**src/rtl/hazard_sequencer_pkg.sv**
```systemverilog
// Shared definitions for the pipeline hazard sequencer: FSM encodings, syscall exit code
// and the register-match helper used by the load-use compare.
package hazard_sequencer_pkg;

    localparam int unsigned RegAddrW      = 5;
    localparam int unsigned HS_STATE_BIT  = 2;

    localparam logic [HS_STATE_BIT-1:0] HS_RUN   = 2'd0;
    localparam logic [HS_STATE_BIT-1:0] HS_DRAIN = 2'd1;
    localparam logic [HS_STATE_BIT-1:0] HS_FIRE  = 2'd2;
    localparam logic [HS_STATE_BIT-1:0] HS_HALT  = 2'd3;

    // $v0 service code that ends the program.
    localparam int unsigned SYSCALL_EXIT_CODE = 10;

    typedef enum logic [HS_STATE_BIT-1:0] {
        StRun   = HS_RUN,
        StDrain = HS_DRAIN,
        StFire  = HS_FIRE,
        StHalt  = HS_HALT
    } hs_state_e;

    function automatic logic reg_hit(input logic                en,
                                     input logic [RegAddrW-1:0] src,
                                     input logic [RegAddrW-1:0] dst);
        return en && (src == dst);
    endfunction

endpackage

```
**src/rtl/hazard_sequencer_sat_counter.sv**
```systemverilog
// Saturating up-counter: increments on inc_i, sticks at all-ones, cleared by async reset.
module hazard_sequencer_sat_counter #(
    parameter int unsigned CNT_W = 32
) (
    input  logic             clk,
    input  logic             rst_n,
    input  logic             inc_i,
    output logic [CNT_W-1:0] cnt_o
);

    logic [CNT_W-1:0] cnt_q, cnt_d;

    always_comb begin
        cnt_d = cnt_q;
        if (inc_i && (cnt_q != {CNT_W{1'b1}})) begin
            cnt_d = cnt_q + CNT_W'(1);
        end
    end

    always_ff @(posedge clk or negedge rst_n) begin
        if (!rst_n) begin
            cnt_q <= '0;
        end else begin
            cnt_q <= cnt_d;
        end
    end

    assign cnt_o = cnt_q;

endmodule

```
**src/rtl/hazard_sequencer.sv**
```systemverilog
// Pipeline sequencer: load-use stalls, redirect flushes, syscall drain/fire/halt and
// saturating stall/flush performance counters.
module hazard_sequencer
    import hazard_sequencer_pkg::*;
#(
    parameter int unsigned CNT_W = 32
) (
    input  logic                clk,
    input  logic                rst_n,
    input  logic                id_valid_i,
    input  logic [RegAddrW-1:0] id_rs_i,
    input  logic [RegAddrW-1:0] id_rt_i,
    input  logic                id_use_rs_i,
    input  logic                id_use_rt_i,
    input  logic                id_syscall_i,
    input  logic                ex_valid_i,
    input  logic                ex_mem_read_i,
    input  logic [RegAddrW-1:0] ex_dst_i,
    input  logic                ex_redirect_i,
    input  logic                mem_valid_i,
    input  logic                wb_valid_i,
    input  logic                syscall_halt_i,
    output logic                stall_if_o,
    output logic                stall_id_o,
    output logic                bubble_ex_o,
    output logic                flush_id_o,
    output logic                syscall_fire_o,
    output logic                halted_o,
    output logic [CNT_W-1:0]    stall_cnt_o,
    output logic [CNT_W-1:0]    flush_cnt_o
);

    hs_state_e state_q, state_d;
    logic      halted_q;
    logic      load_use;
    logic      stall, bubble, flush, fire;

    assign load_use = id_valid_i && ex_valid_i && ex_mem_read_i && (ex_dst_i != '0) &&
                      (reg_hit(id_use_rs_i, id_rs_i, ex_dst_i) ||
                       reg_hit(id_use_rt_i, id_rt_i, ex_dst_i));

    always_comb begin
        state_d = state_q;
        stall   = 1'b0;
        bubble  = 1'b0;
        flush   = 1'b0;
        fire    = 1'b0;
        unique case (state_q)
            StRun: begin
                if (ex_redirect_i) begin
                    flush = 1'b1;
                end else if (load_use) begin
                    stall  = 1'b1;
                    bubble = 1'b1;
                end else if (id_valid_i && id_syscall_i) begin
                    stall   = 1'b1;
                    bubble  = 1'b1;
                    state_d = StDrain;
                end
            end
            StDrain: begin
                stall  = 1'b1;
                bubble = 1'b1;
                if (!(ex_valid_i || mem_valid_i || wb_valid_i)) begin
                    state_d = StFire;
                end
            end
            StFire: begin
                stall = 1'b1;
                fire  = 1'b1;
                if (syscall_halt_i) begin
                    state_d = StHalt;
                end else begin
                    // Kill the syscall sitting in IF/ID so it retires instead of re-firing.
                    flush   = 1'b1;
                    state_d = StRun;
                end
            end
            StHalt: begin
                stall  = 1'b1;
                bubble = 1'b1;
            end
            default: state_d = StRun;
        endcase
    end

    always_ff @(posedge clk or negedge rst_n) begin
        if (!rst_n) begin
            state_q  <= StRun;
            halted_q <= 1'b0;
        end else begin
            state_q  <= state_d;
            halted_q <= (state_d == StHalt);
        end
    end

    // Controls are forced low while reset is asserted, independent of the inputs.
    assign stall_if_o     = rst_n & stall;
    assign stall_id_o     = rst_n & stall;
    assign bubble_ex_o    = rst_n & bubble;
    assign flush_id_o     = rst_n & flush;
    assign syscall_fire_o = rst_n & fire;
    assign halted_o       = halted_q;

    hazard_sequencer_sat_counter #(
        .CNT_W (CNT_W)
    ) u_stall_cnt (
        .clk   (clk),
        .rst_n (rst_n),
        .inc_i (stall_id_o),
        .cnt_o (stall_cnt_o)
    );

    hazard_sequencer_sat_counter #(
        .CNT_W (CNT_W)
    ) u_flush_cnt (
        .clk   (clk),
        .rst_n (rst_n),
        .inc_i (flush_id_o),
        .cnt_o (flush_cnt_o)
    );

endmodule

```
**config.mk**
```make
export PLATFORM = ihp-sg13g2
export DESIGN_NAME = hazard_sequencer
export DESIGN_NICKNAME = d
export VERILOG_FILES = /design/src/rtl/hazard_sequencer_pkg.sv /design/src/rtl/hazard_sequencer_sat_counter.sv /design/src/rtl/hazard_sequencer.sv
export SDC_FILE = /design/constraint.sdc
export NUM_CORES = 1
export LEC_CHECK = 0
export BUFFER_PORTS_ARGS = -buffer_cell sg13g2_buf_2
export CELL_PAD_IN_SITES_DETAIL_PLACEMENT = 1
export CELL_PAD_IN_SITES_GLOBAL_PLACEMENT = 2
export CORE_MARGIN = 24
export CORE_UTILIZATION = 38
export CTS_CLUSTER_DIAMETER = 50
export DETAILED_ROUTE_END_ITERATION = 10
export PLACE_DENSITY = 0.95
export SLEW_MARGIN = 20
export SYNTH_ARGS = -nofsm -noshare
export SYNTH_HDL_FRONTEND = slang
export SYNTH_HIERARCHICAL = 1
export SYNTH_SLANG_ARGS = --single-unit
```
**constraint.sdc**
```tcl
create_clock -name clk -period 3.4 [get_ports clk]
set_input_delay 0.34 -clock clk [delete_from_list [all_inputs] [get_ports clk]]
set_output_delay 0.34 -clock clk [all_outputs]
set_load 0.005 [all_outputs]
```
==> results of run 1 <==
-- power by group --
group	switching, W	internal [W]	total (W)
clock network	0.000231	0.000366	0.000597
registers	0.0000566	0.00113	0.00119
logic	0.0000672	0.0000789	0.000146
total	0.000354	0.00158	0.00193
-- Yosys cell counts (10+ instances only) --
library cell,instances
xnor2_1,22
nor2_1,24
and2_1,11
nand3_1,30
nor3_1,10
a21oi_1,18
inv_1,18
o21ai_1,10
xor2_1,18
nor4_1,11
nand4_1,16
nand2_1,35
mux2_1,14
dfrbpq_1,67
-- critical path, stage by stage --
cell	delay, ns
buf_2	0.08
buf_1	0.15
nor2b_1	0.15
nand3_1	0.09
and2_1	0.08
o21ai_1	0.05
and4_1	0.20
and2_1	0.14
nand4_1	0.24
nor3_1	0.22
xnor2_1	0.13
-- layer usage --
layer   up-vias  routed length (um)  GRT usage [%]
Metal5        -                  24              0
Metal4        2                  36              0
Metal3       13                6190           9.89
Metal2     1384                7650           16.1
Metal1     1545                   -              -
-- cell families after synthesis --
kind of cell / Yosys count / synth area share [%]
muxes: 14 / 4.08
AOI/OAI and AO/OA: 34 / 5.21
xor gates and xnor gates: 40 / 9.32
DFF: 67 / 52.7
buffers and inverters: 21 / 2.15
and+or+nand+nor: 172 / 26.6
-- worst paths after layout --
| kind | from | to | slack [ns] | cells after the start |
|---|---|---|---|---|
| max | rst_n | u_stall_cnt/cnt_o[19] | 1.70 | 11 |
| min | syscall_halt_i | halted_o | 0.24 | 3 |
| max reg2reg | state_q[1] | u_flush_cnt/cnt_o[30] | 1.76 | 8 |
| min reg2reg | u_flush_cnt/cnt_o[22] | u_flush_cnt/cnt_o[22] | 0.31 | 2 |
| max in group asynchronous | rst_n | u_flush_cnt/cnt_o[27] | 2.26 | 5 |
| min in group asynchronous | rst_n | halted_o | 0.38 | 2 |
-- registers in the layout, summed over array words and instances (netlist names) --
signal,count
u_flush_cnt/cnt_o,32
halted_o,1
u_stall_cnt/cnt_o,32
state_q,2
-- per-stage QoR --
step	cells	setup slack [ns]	utilization (%)	total power [W]	area [um2]
after floorplan	348	1.45	-	0.00125	6230
after global placement	453	1.41	44.9	0.00135	7150
after detailed placement	453	1.35	44.9	0.00135	7150
after CTS	483	1.70	47.8	0.00196	7620
after global routing	483	1.56	47.8	0.00201	7620
final	483	1.70	47.8	0.00193	7620
-- cell type report --
class,instances,area [um2]
sequential,67,3280
timing repair buffer,108,958
multi-input combinational,260,2820
inverter,18,98.0
clock inverter,13,70.8
fill,1118,8310
clock buffer,17,392
==> results.md, run 1 <==
- Status: complete, but fails checks
- Failing checks: fanout limit
- Yosys reg bits: 67
- CTS tree: done
- Syn Nets: 375
- Residual DRC: 0
- Final Critical Period: 1.70 ns
- Global-route wire length before repair: 22000 um
- Initial core utilization: 39.1%
- Die height: 176 um
- Final setup viols: 0
- Dominant cell type by area after synthesis: dfrbpq_1
- Vias in the first global route: 3237
- Static Leak: 511 nW
- Chip width: 176 um
- Most used DFF post-synth: dfrbpq_1
- Post-synthesis sequential area ratio: 52.7%
- Ant diodes: 0
- Share of cells above drive strength 1: 25.5%
- Hold_buf cts: 0
- IO Pins: 97
- Via density: 6.10
- Clock tree buffer depth: 2
- Most frequent cells in the layout: buf_2, dfrbpq_1, nand2_1
- DRT antenna net count: 0
- Arr. time, crit path: 1.91 ns
- Port bufs: 96
- Setup TNS: 0 ns
- Area Growth Syn to Fin: 22.2%
- Max_slew headroom: 84.8%
- Worst-path clk slew: 0.03 ns
- GRT Util Overall: 6.32%
- Max VDD drop: 1.25 mV
- Syn Area/Cell: 17.9 um2
- # resized after CTS: 0
- H-tree levels: 4
- CP required: 3.60 ns
- RSZ-0062 raised after global routing: false
- # clock sinks: 67
- Gpl congestion: 0.555
- Root buf cell: buf_4
- Critical path class: in -> reg
- CP max FO: 7
- Hold_ws: 0.244 ns
- Worst Setup End Kind: flop
- Core region area: 15900 um2
- Hpwl dp: 11200 um
- Library cells used by synthesis: 29
- N_taps: 0
- Clock buffer count from CTS: 17
- FP Rows: 33
- Worst-Skew Late Latency: 0.33 ns
- WL/cell: 28.8 um
- Final net count: 499
- Pwr dens: 254 nW/um2
- Most common cell after layout, fill and taps aside: buf_2
- Max-fanout violation count: 1
- Initial antenna violation count: 0
- Yosys top cell area share: 52.7%
- Synth area leaders: dfrbpq_1, xnor2_1, nand3_1
- Remaining Overflow, GRT: 0
- Hold Path Class: in -> reg
- Worst Skew: 0.00474 ns
- Total wire length: 13900 um
- Worst slew pin tran: 0.381 ns
- First drt pass iteration count: 4
- Largest net degree at the start of global routing: 17
- Final period utilization: 50.1%
- Die area: 31000 um2
- Final hold viol count: 0
- Initial DRC count: 141
- Post-CTS Setup Bufs: 0
- Max Fclk: 0.587 GHz
- Slew Limit Fails: 0
- CP Launch Type: primary input
- Yosys Warn Count: 5
- Cells after synthesis: 348
- Cell Area, Synth: 6230 um2
- Vias: 2944
- Max-cap viol count: 0
Power figures use the tool's default switching activity.
==> run 2, diff against run 1 <==
CORE_UTILIZATION = 32   (was 38)
PLACE_DENSITY = 0.86   (was 0.95)
clock period = 1.5 ns   (was 3.4 ns; I/O delays follow)
==> run 2 against run 1 <==
The flow still finishes with violations (fanout limit). Die area up 13%. Sequential power grew 130%. Clock skew barely moved. Critical path type unchanged. Highest routed layer is now Metal4.
==> results.md, run 2 (same netlist as run 1, synthesis figures left out) <==
- Worst Setup End Kind: flop (unchanged)
- Arr. time, crit path: 1.63 ns (was 1.91 ns)
- Initial antenna violation count: 0 (unchanged)
- FF-to-FF path depth: 10 (was 8)
- Place WS: -0.248 ns (was 1.35 ns)
- Hold_ws: 0.0982 ns (was 0.244 ns)
- Static Leak: 655 nW (was 511 nW)
- Initial core utilization: 32.9% (was 39.1%)
- Failing checks: fanout limit (unchanged)
- R2R Path End: u_stall_cnt/cnt_o[20] (was u_flush_cnt/cnt_o[30])
- Clock power frac: 42.5% (was 30.9%)
- Via density: 5.88 (was 6.10)
- Initial DRC count: 142 (was 141)
- P_sw: 0.000976 W (was 0.000354 W)
- Max-fanout violation count: 1 (unchanged)
- Switching share of power: 18.1% (was 18.3%)
- Max VDD drop: 14.4 mV (was 1.25 mV)
- Port bufs: 96 (unchanged)
- Final net count: 557 (was 499)
- Clock buffer count from CTS: 17 (unchanged)
- Remaining Overflow, GRT: 0 (unchanged)
- N_taps: 0 (unchanged)
- Worst-path clk slew: 0.03 ns (about the same)
- Reg2reg start: state_q[1] (unchanged)
- Gpl congestion: 0.559 (was 0.555)
- Vias: 3180 (was 2944)
- Hold_buf cts: 0 (unchanged)
- Worst Skew: 0.00504 ns (was 0.00474 ns)
- Root buf cell: buf_8 (was buf_4)
- Final period utilization: 97.7%
- CP Launch Type: primary input (unchanged)
- CP max FO: 3 (was 7)
- Final setup viols: 0 (unchanged)
- Hold Path End: halted_o (unchanged)
- Final hold viol count: 0 (unchanged)
- Max Fclk: 0.682 GHz
- Share of cells above drive strength 1: 25.9% (was 25.5%)
- DRT antenna net count: 0 (unchanged)
- CTS tree: done (unchanged)
- Setup TNS: 0 ns (unchanged)
- Max-cap viol count: 0 (unchanged)
- WL/cell: 29.3 um (was 28.8 um)
- Hpwl dp: 12500 um (was 11200 um)
- Final worst setup slack: 0.0341 ns (was 1.70 ns)
- Total wire length: 15900 um (was 13900 um)
- Status: complete, but fails checks (unchanged)
- Hold Path Class: in -> reg (unchanged)
- Die area: 35200 um2 (was 31000 um2)
- FP Rows: 36 (was 33)
- Slew Limit Fails: 0 (unchanged)
- Ant diodes: 0 (unchanged)
- RSZ-0062 raised after global routing: true (was false)
- Worst-Skew Late Latency: 0.30 ns (was 0.33 ns)
- Largest net degree at the start of global routing: 17 (unchanged)
- First drt pass iteration count: 4 (unchanged)
- Critical path class: in -> reg (unchanged)
- Chip width: 188 um (was 176 um)
- Vias in the first global route: 3447 (was 3237)
- Area Growth Syn to Fin: 36.2% (was 22.2%)
- WHS Path Cells: 3 (unchanged)
- Sequential Power Share: 50.0% (was 61.6%)
- CP required: 1.66 ns (was 3.60 ns)
- Most common cell after layout, fill and taps aside: buf_2 (unchanged)
- # clock sinks: 67 (unchanged)
- Core region area: 18900 um2 (was 15900 um2)
- Max_slew headroom: 88.9% (was 84.8%)
- Clock tree buffer depth: 2 (unchanged)
- Reg2reg setup slack: 0.05 ns (was 1.76 ns)
- Worst slew pin tran: 0.278 ns (was 0.381 ns)
- Final Critical Period: 1.47 ns
- Residual DRC: 0 (unchanged)
- GRT Util Overall: 6.10% (was 6.32%)
- H-tree levels: 4 (unchanged)
- Pwr dens: 634 nW/um2 (was 254 nW/um2)
- Die height: 188 um (was 176 um)
- Hold path startpoint: syscall_halt_i (unchanged)
- Global-route wire length before repair: 24600 um (was 22000 um)
- Most frequent cells in the layout: buf_2, dfrbpq_1, buf_1 (was buf_2, dfrbpq_1, nand2_1)
- Comb power frac: 7.5% (was 7.6%)
- IO Pins: 97 (unchanged)
- Cell Int Power: 0.00440 W (was 0.00158 W)
run 2: cell count changes in the layout (fill, tap and decap cells not counted), sizes merged:
cell / delta
buf: +58
run 2: per-layer routing:
layer / vias to the layer above / wire length, um / global-route usage, %
Metal2: 1485 / 8950 / 15.7
Metal4: 0 / 83 / 0
Metal5: - / 0 / 0
Metal1: 1668 / - / -
Metal3: 27 / 6820 / 9.35
run 2: through the flow:
stage / area, um2 / util, % / total power (W) / instances
2_1_floorplan: 6250 / - / 0.00283 / 348
3_3_place_gp: 7530 / 39.7 / 0.00308 / 501
3_5_place_dp: 7530 / 39.7 / 0.00310 / 501
4_1_cts: 8350 / 44.1 / 0.00541 / 531
5_1_grt: 8490 / 44.8 / 0.00558 / 541
6_report: 8490 / 44.8 / 0.00538 / 541
run 2: final cells by class:
type                       instances  area, um2
fill                            1313      10500
clock buffer                      17        749
multi-input combinational        260       2890
clock inverter                    13       70.8
timing repair buffer             166       1400
inverter                          18       98.0
sequential                        67       3280
run 2: critical path, cell delays in order:
cell and delay [ns]:
buf_2 0.07, xor2_1 0.12, nor4_2 0.17, a22oi_1 0.13, o21ai_1 0.15, and4_1 0.19, and2_2 0.13, nand4_1 0.09
buf_2 0.12, nor4_2 0.17, xor2_1 0.15
run 2: power groups by stage:
| stage | clock [W] | combinational, W | sequential [W] |
|---|---|---|---|
| global route | 0.00242 | 0.000451 | 0.00271 |
| finish | 0.00229 | 0.000404 | 0.00269 |
| detailed placement | 0 | 0.000399 | 0.00271 |
| floorplan | 0 | 0.000130 | 0.00270 |
| CTS | 0.00233 | 0.000401 | 0.00269 |
| global placement | 0 | 0.000379 | 0.00270 |
run 2: timing repair:
action                     4_1_cts  5_1_grt
setup endpoints to repair        0       29
setup buffers                    0       10
gates resized for setup          0       10
run 2: worst max-delay path by stage:
stage | endpoint | cells after the start | slack, ns | start
finish | u_stall_cnt/cnt_o[20] | 11 | 0.03 | ex_dst_i[3]
CTS | u_flush_cnt/cnt_o[30] | 8 | 0.004 | state_q[1]
floorplan | u_stall_cnt/cnt_o[20] | 9 | -0.20 | ex_dst_i[1]
global placement | u_stall_cnt/cnt_o[25] | 10 | -0.11 | ex_dst_i[0]
detailed placement | u_stall_cnt/cnt_o[20] | 11 | -0.25 | ex_dst_i[0]
global route | u_stall_cnt/cnt_o[20] | 10 | -0.03 | state_q[1]
==> run 3, diff against run 2 <==
PLACE_DENSITY = 0.85   (was 0.86)
SYNTH_HIERARCHICAL = unset   (was 1)
==> run 3 against run 2 <==
Clock power is 40% lower. Critical path type is now reg -> reg. Clock skew is 0.0014 ns higher. Final cell count is 10% lower. Sequential share of layout area is 3.6 points higher. Global-route usage is 0.46 points lower. Flip-flop and latch count stayed put. Total power is 19% lower. Routed wire length is 12% lower. The flow still finishes with violations (fanout limit). Utilization is 2.2 points lower.
==> results.md, run 3 <==
- Global-route wire length before repair: 21700 um (was 24600 um)
- Die height: 186 um (was 188 um)
- Hold Path Class: in -> reg (unchanged)
- Post-route cell area: 7780 um2 (was 8490 um2)
- Yosys top cell area share: 53.8% (was 52.7%)
- Status: complete, but fails checks (unchanged)
- Final period utilization: 92.6% (was 97.7%)
- Final setup viols: 0 (unchanged)
- # clock sinks: 67 (unchanged)
- Hold_ws: 0.0284 ns (was 0.0982 ns)
- GRT Util Overall: 5.64% (was 6.10%)
- CP Launch Type: flop (was primary input)
- Largest net degree at the start of global routing: 17 (unchanged)
- Max_slew headroom: 88.2% (was 88.9%)
- Static Leak: 650 nW (was 655 nW)
- Total wire length: 14000 um (was 15900 um)
- Final core occ: 42.7% (was 44.8%)
- Max-cap viol count: 0 (unchanged)
- Vias: 2830 (was 3180)
- Library cells used by synthesis: 34 (was 29)
- CTS tree: done (unchanged)
- Worst slew pin tran: 0.296 ns (was 0.278 ns)
- Post-Place Cells: 445 (was 501)
- Share of cells above drive strength 1: 28.3% (was 25.9%)
- First drt pass iteration count: 4 (unchanged)
- Failing checks: fanout limit (unchanged)
- Most frequent cells in the layout: buf_2, dfrbpq_1, xnor2_1 (was buf_2, dfrbpq_1, buf_1)
- Pwr dens: 559 nW/um2 (was 634 nW/um2)
- Initial DRC count: 152 (was 142)
- Max Fclk: 0.720 GHz (was 0.682 GHz)
- Cell Area, Synth: 6100 um2 (was 6230 um2)
- Final net count: 503 (was 557)
- Vias in the first global route: 3081 (was 3447)
- Syn Nets: 346 (was 375)
- Main combinational cell family by area after synthesis: simple AND/OR/NAND/NOR gates (unchanged)
- Worst Skew: 0.00642 ns (was 0.00504 ns)
- Arr. time, crit path: 1.61 ns (was 1.63 ns)
- Reg2reg start: u_flush_cnt.cnt_o[3] (was state_q[1])
- IO Pins: 97 (unchanged)
- Most common cell after layout, fill and taps aside: buf_2 (unchanged)
- Slew Limit Fails: 0 (unchanged)
- Residual DRC: 0 (unchanged)
- Root buf cell: buf_4 (was buf_8)
- Gpl congestion: 0.553 (was 0.559)
- Final Non-Filler Cells: 487 (was 541)
- Worst Setup End Kind: flop (unchanged)
- H-tree levels: 4 (unchanged)
- Mux cell area share after synthesis: 1.52% (was 4.08%)
- Max VDD drop: 7.17 mV (was 14.4 mV)
- Setup TNS: 0 ns (unchanged)
- Fill cells: 1277 (was 1313)
- WL/cell: 28.7 um (was 29.3 um)
- CP endpoint: u_flush_cnt.cnt_o[15] (was u_stall_cnt/cnt_o[20])
- Die area: 34600 um2 (was 35200 um2)
- Critical path class: reg -> reg (was in -> reg)
- XOR/XNOR Fraction of Synth Area: 14.7% (was 9.32%)
- Complex-gate fraction of the synthesized area: 2.52% (was 5.21%)
- Clock buffer count from CTS: 17 (unchanged)
- R2R Path End: u_flush_cnt.cnt_o[15] (was u_stall_cnt/cnt_o[20])
- CP max FO: 7 (was 3)
- Port bufs: 96 (unchanged)
- Via density: 5.81 (was 5.88)
- Syn Area/Cell: 19.1 um2 (was 17.9 um2)
- Most used DFF post-synth: dfrbpq_1 (unchanged)
- Reg2reg setup slack: 0.11 ns (was 0.05 ns)
- CP required: 1.72 ns (was 1.66 ns)
- N_taps: 0 (unchanged)
- Chip width: 186 um (was 188 um)
- FF-to-FF path depth: 7 (was 10)
- Commonest cells post-synth: dfrbpq_1, xnor2_1, nand3_1 (was dfrbpq_1, nand2_1, nand3_1)
- Area Growth Syn to Fin: 27.4% (was 36.2%)
- Post-Place Cell Area: 7190 um2 (was 7530 um2)
- Post-synthesis sequential area ratio: 53.8% (was 52.7%)
- Final Critical Period: 1.39 ns (was 1.47 ns)
- Yosys reg bits: 67 (unchanged)
- Simple logic cell fraction of the synthesized area: 24.9% (was 26.6%)
- Final hold viol count: 0 (unchanged)
- Worst-path clk slew: 0.03 ns (about the same)
- Remaining Overflow, GRT: 0 (unchanged)
- Dominant cell type by area after synthesis: dfrbpq_1 (unchanged)
- Core region area: 18200 um2 (was 18900 um2)
- Top-count cell post-synth: dfrbpq_1 (unchanged)
- FP Rows: 35 (was 36)
- Hpwl dp: 11000 um (was 12500 um)
- Synth area leaders: dfrbpq_1, xnor2_1, nand3_1 (unchanged)
- Yosys Warn Count: 1 (was 5)
- Cells after synthesis: 319 (was 348)
- Initial antenna violation count: 0 (unchanged)
- Max-fanout violation count: 1 (unchanged)
- Ant diodes: 0 (unchanged)
- Worst-Skew Late Latency: 0.34 ns (was 0.30 ns)
- Initial core utilization: 33.5% (was 32.9%)
- Clock tree buffer depth: 2 (unchanged)
- Setup crit start: u_flush_cnt.cnt_o[3] (was ex_dst_i[3])
- DRT antenna net count: 0 (unchanged)
==> run 3: critical path: stages (launching register included) <==
cell and delay [ns]:
dfrbpq_1 0.20, and4_2 0.22, and4_1 0.21, nand2_2 0.12, nor2_2 0.10, buf_2 0.13
nand4_1 0.16, xnor2_1 0.12
==> run 3: area by class of cell <==
cell class | instances | area, um2 | area share, %
clock inverters | 13 | 70.8 | 0.910
multi-input cells | 234 | 2680 | 34.5
clock buffers | 17 | 392 | 5.04
inverters | 11 | 59.9 | 0.770
flip-flops and latches | 67 | 3280 | 42.2
repair buffers | 145 | 1290 | 16.6
==> run 3: logic make-up after synthesis <==
kind of cell           count (synthesis)
AO/OA/AOI/OAI                         15
XOR/XNOR                              62
buffers and inverters                 18
flip-flops                            67
multiplexers                           5
AND/OR/NAND/NOR                      152
==> run 3: per-stage QoR <==
stage	power, W	worst slack [ns]
5_1_grt	0.00452	-0.00740
6_report	0.00435	0.110
3_5_place_dp	0.00300	0.0197
4_1_cts	0.00438	0.0113
2_1_floorplan	0.00277	0.238
3_3_place_gp	0.00300	0.0743
==> run 3: how the worst min path moves through the flow <==
stage | to | slack (ns) | cells past startpoint | from
after floorplan | halted_o | 0.25 | 0 | rst_n
after global placement | u_flush_cnt.cnt_o[17] | 0.28 | 1 | u_flush_cnt.cnt_o[17]
after detailed placement | u_stall_cnt.cnt_o[22] | 0.28 | 1 | u_stall_cnt.cnt_o[22]
after CTS | u_flush_cnt.cnt_o[1] | 0.01 | 1 | rst_n
after global routing | state_q[1] | 0.02 | 3 | wb_valid_i
final | halted_o | 0.03 | 3 | syscall_halt_i
==> run 3: metal layers <==
layer | vias up | GRT usage [%] | wire length (um)
Metal2 | 1327 | 14.9 | 8100
Metal1 | 1484 | - | -
Metal3 | 19 | 8.38 | 5820
Metal5 | - | 0 | 0
Metal4 | 0 | 0 | 86
==> run 3: timing repair <==
| item | in CTS | in global routing |
|---|---|---|
| cloned | 0 | 0 |
| hold buffers | 0 | 1 |
| pin swaps | 2 | 9 |
| endpoints found under the hold margin | 0 | 1 |
| setup buffers | 1 | 10 |
| gates resized for setup | 1 | 4 |
| setup endpoints to repair | 2 | 36 |
==> run 3: power by group <==
part | switching (W) | internal (W) | total (W)
clock | 0.000539 | 0.000830 | 0.00137
sequential | 0.0000609 | 0.00255 | 0.00262
combinational | 0.000176 | 0.000183 | 0.000360
total | 0.000776 | 0.00357 | 0.00435
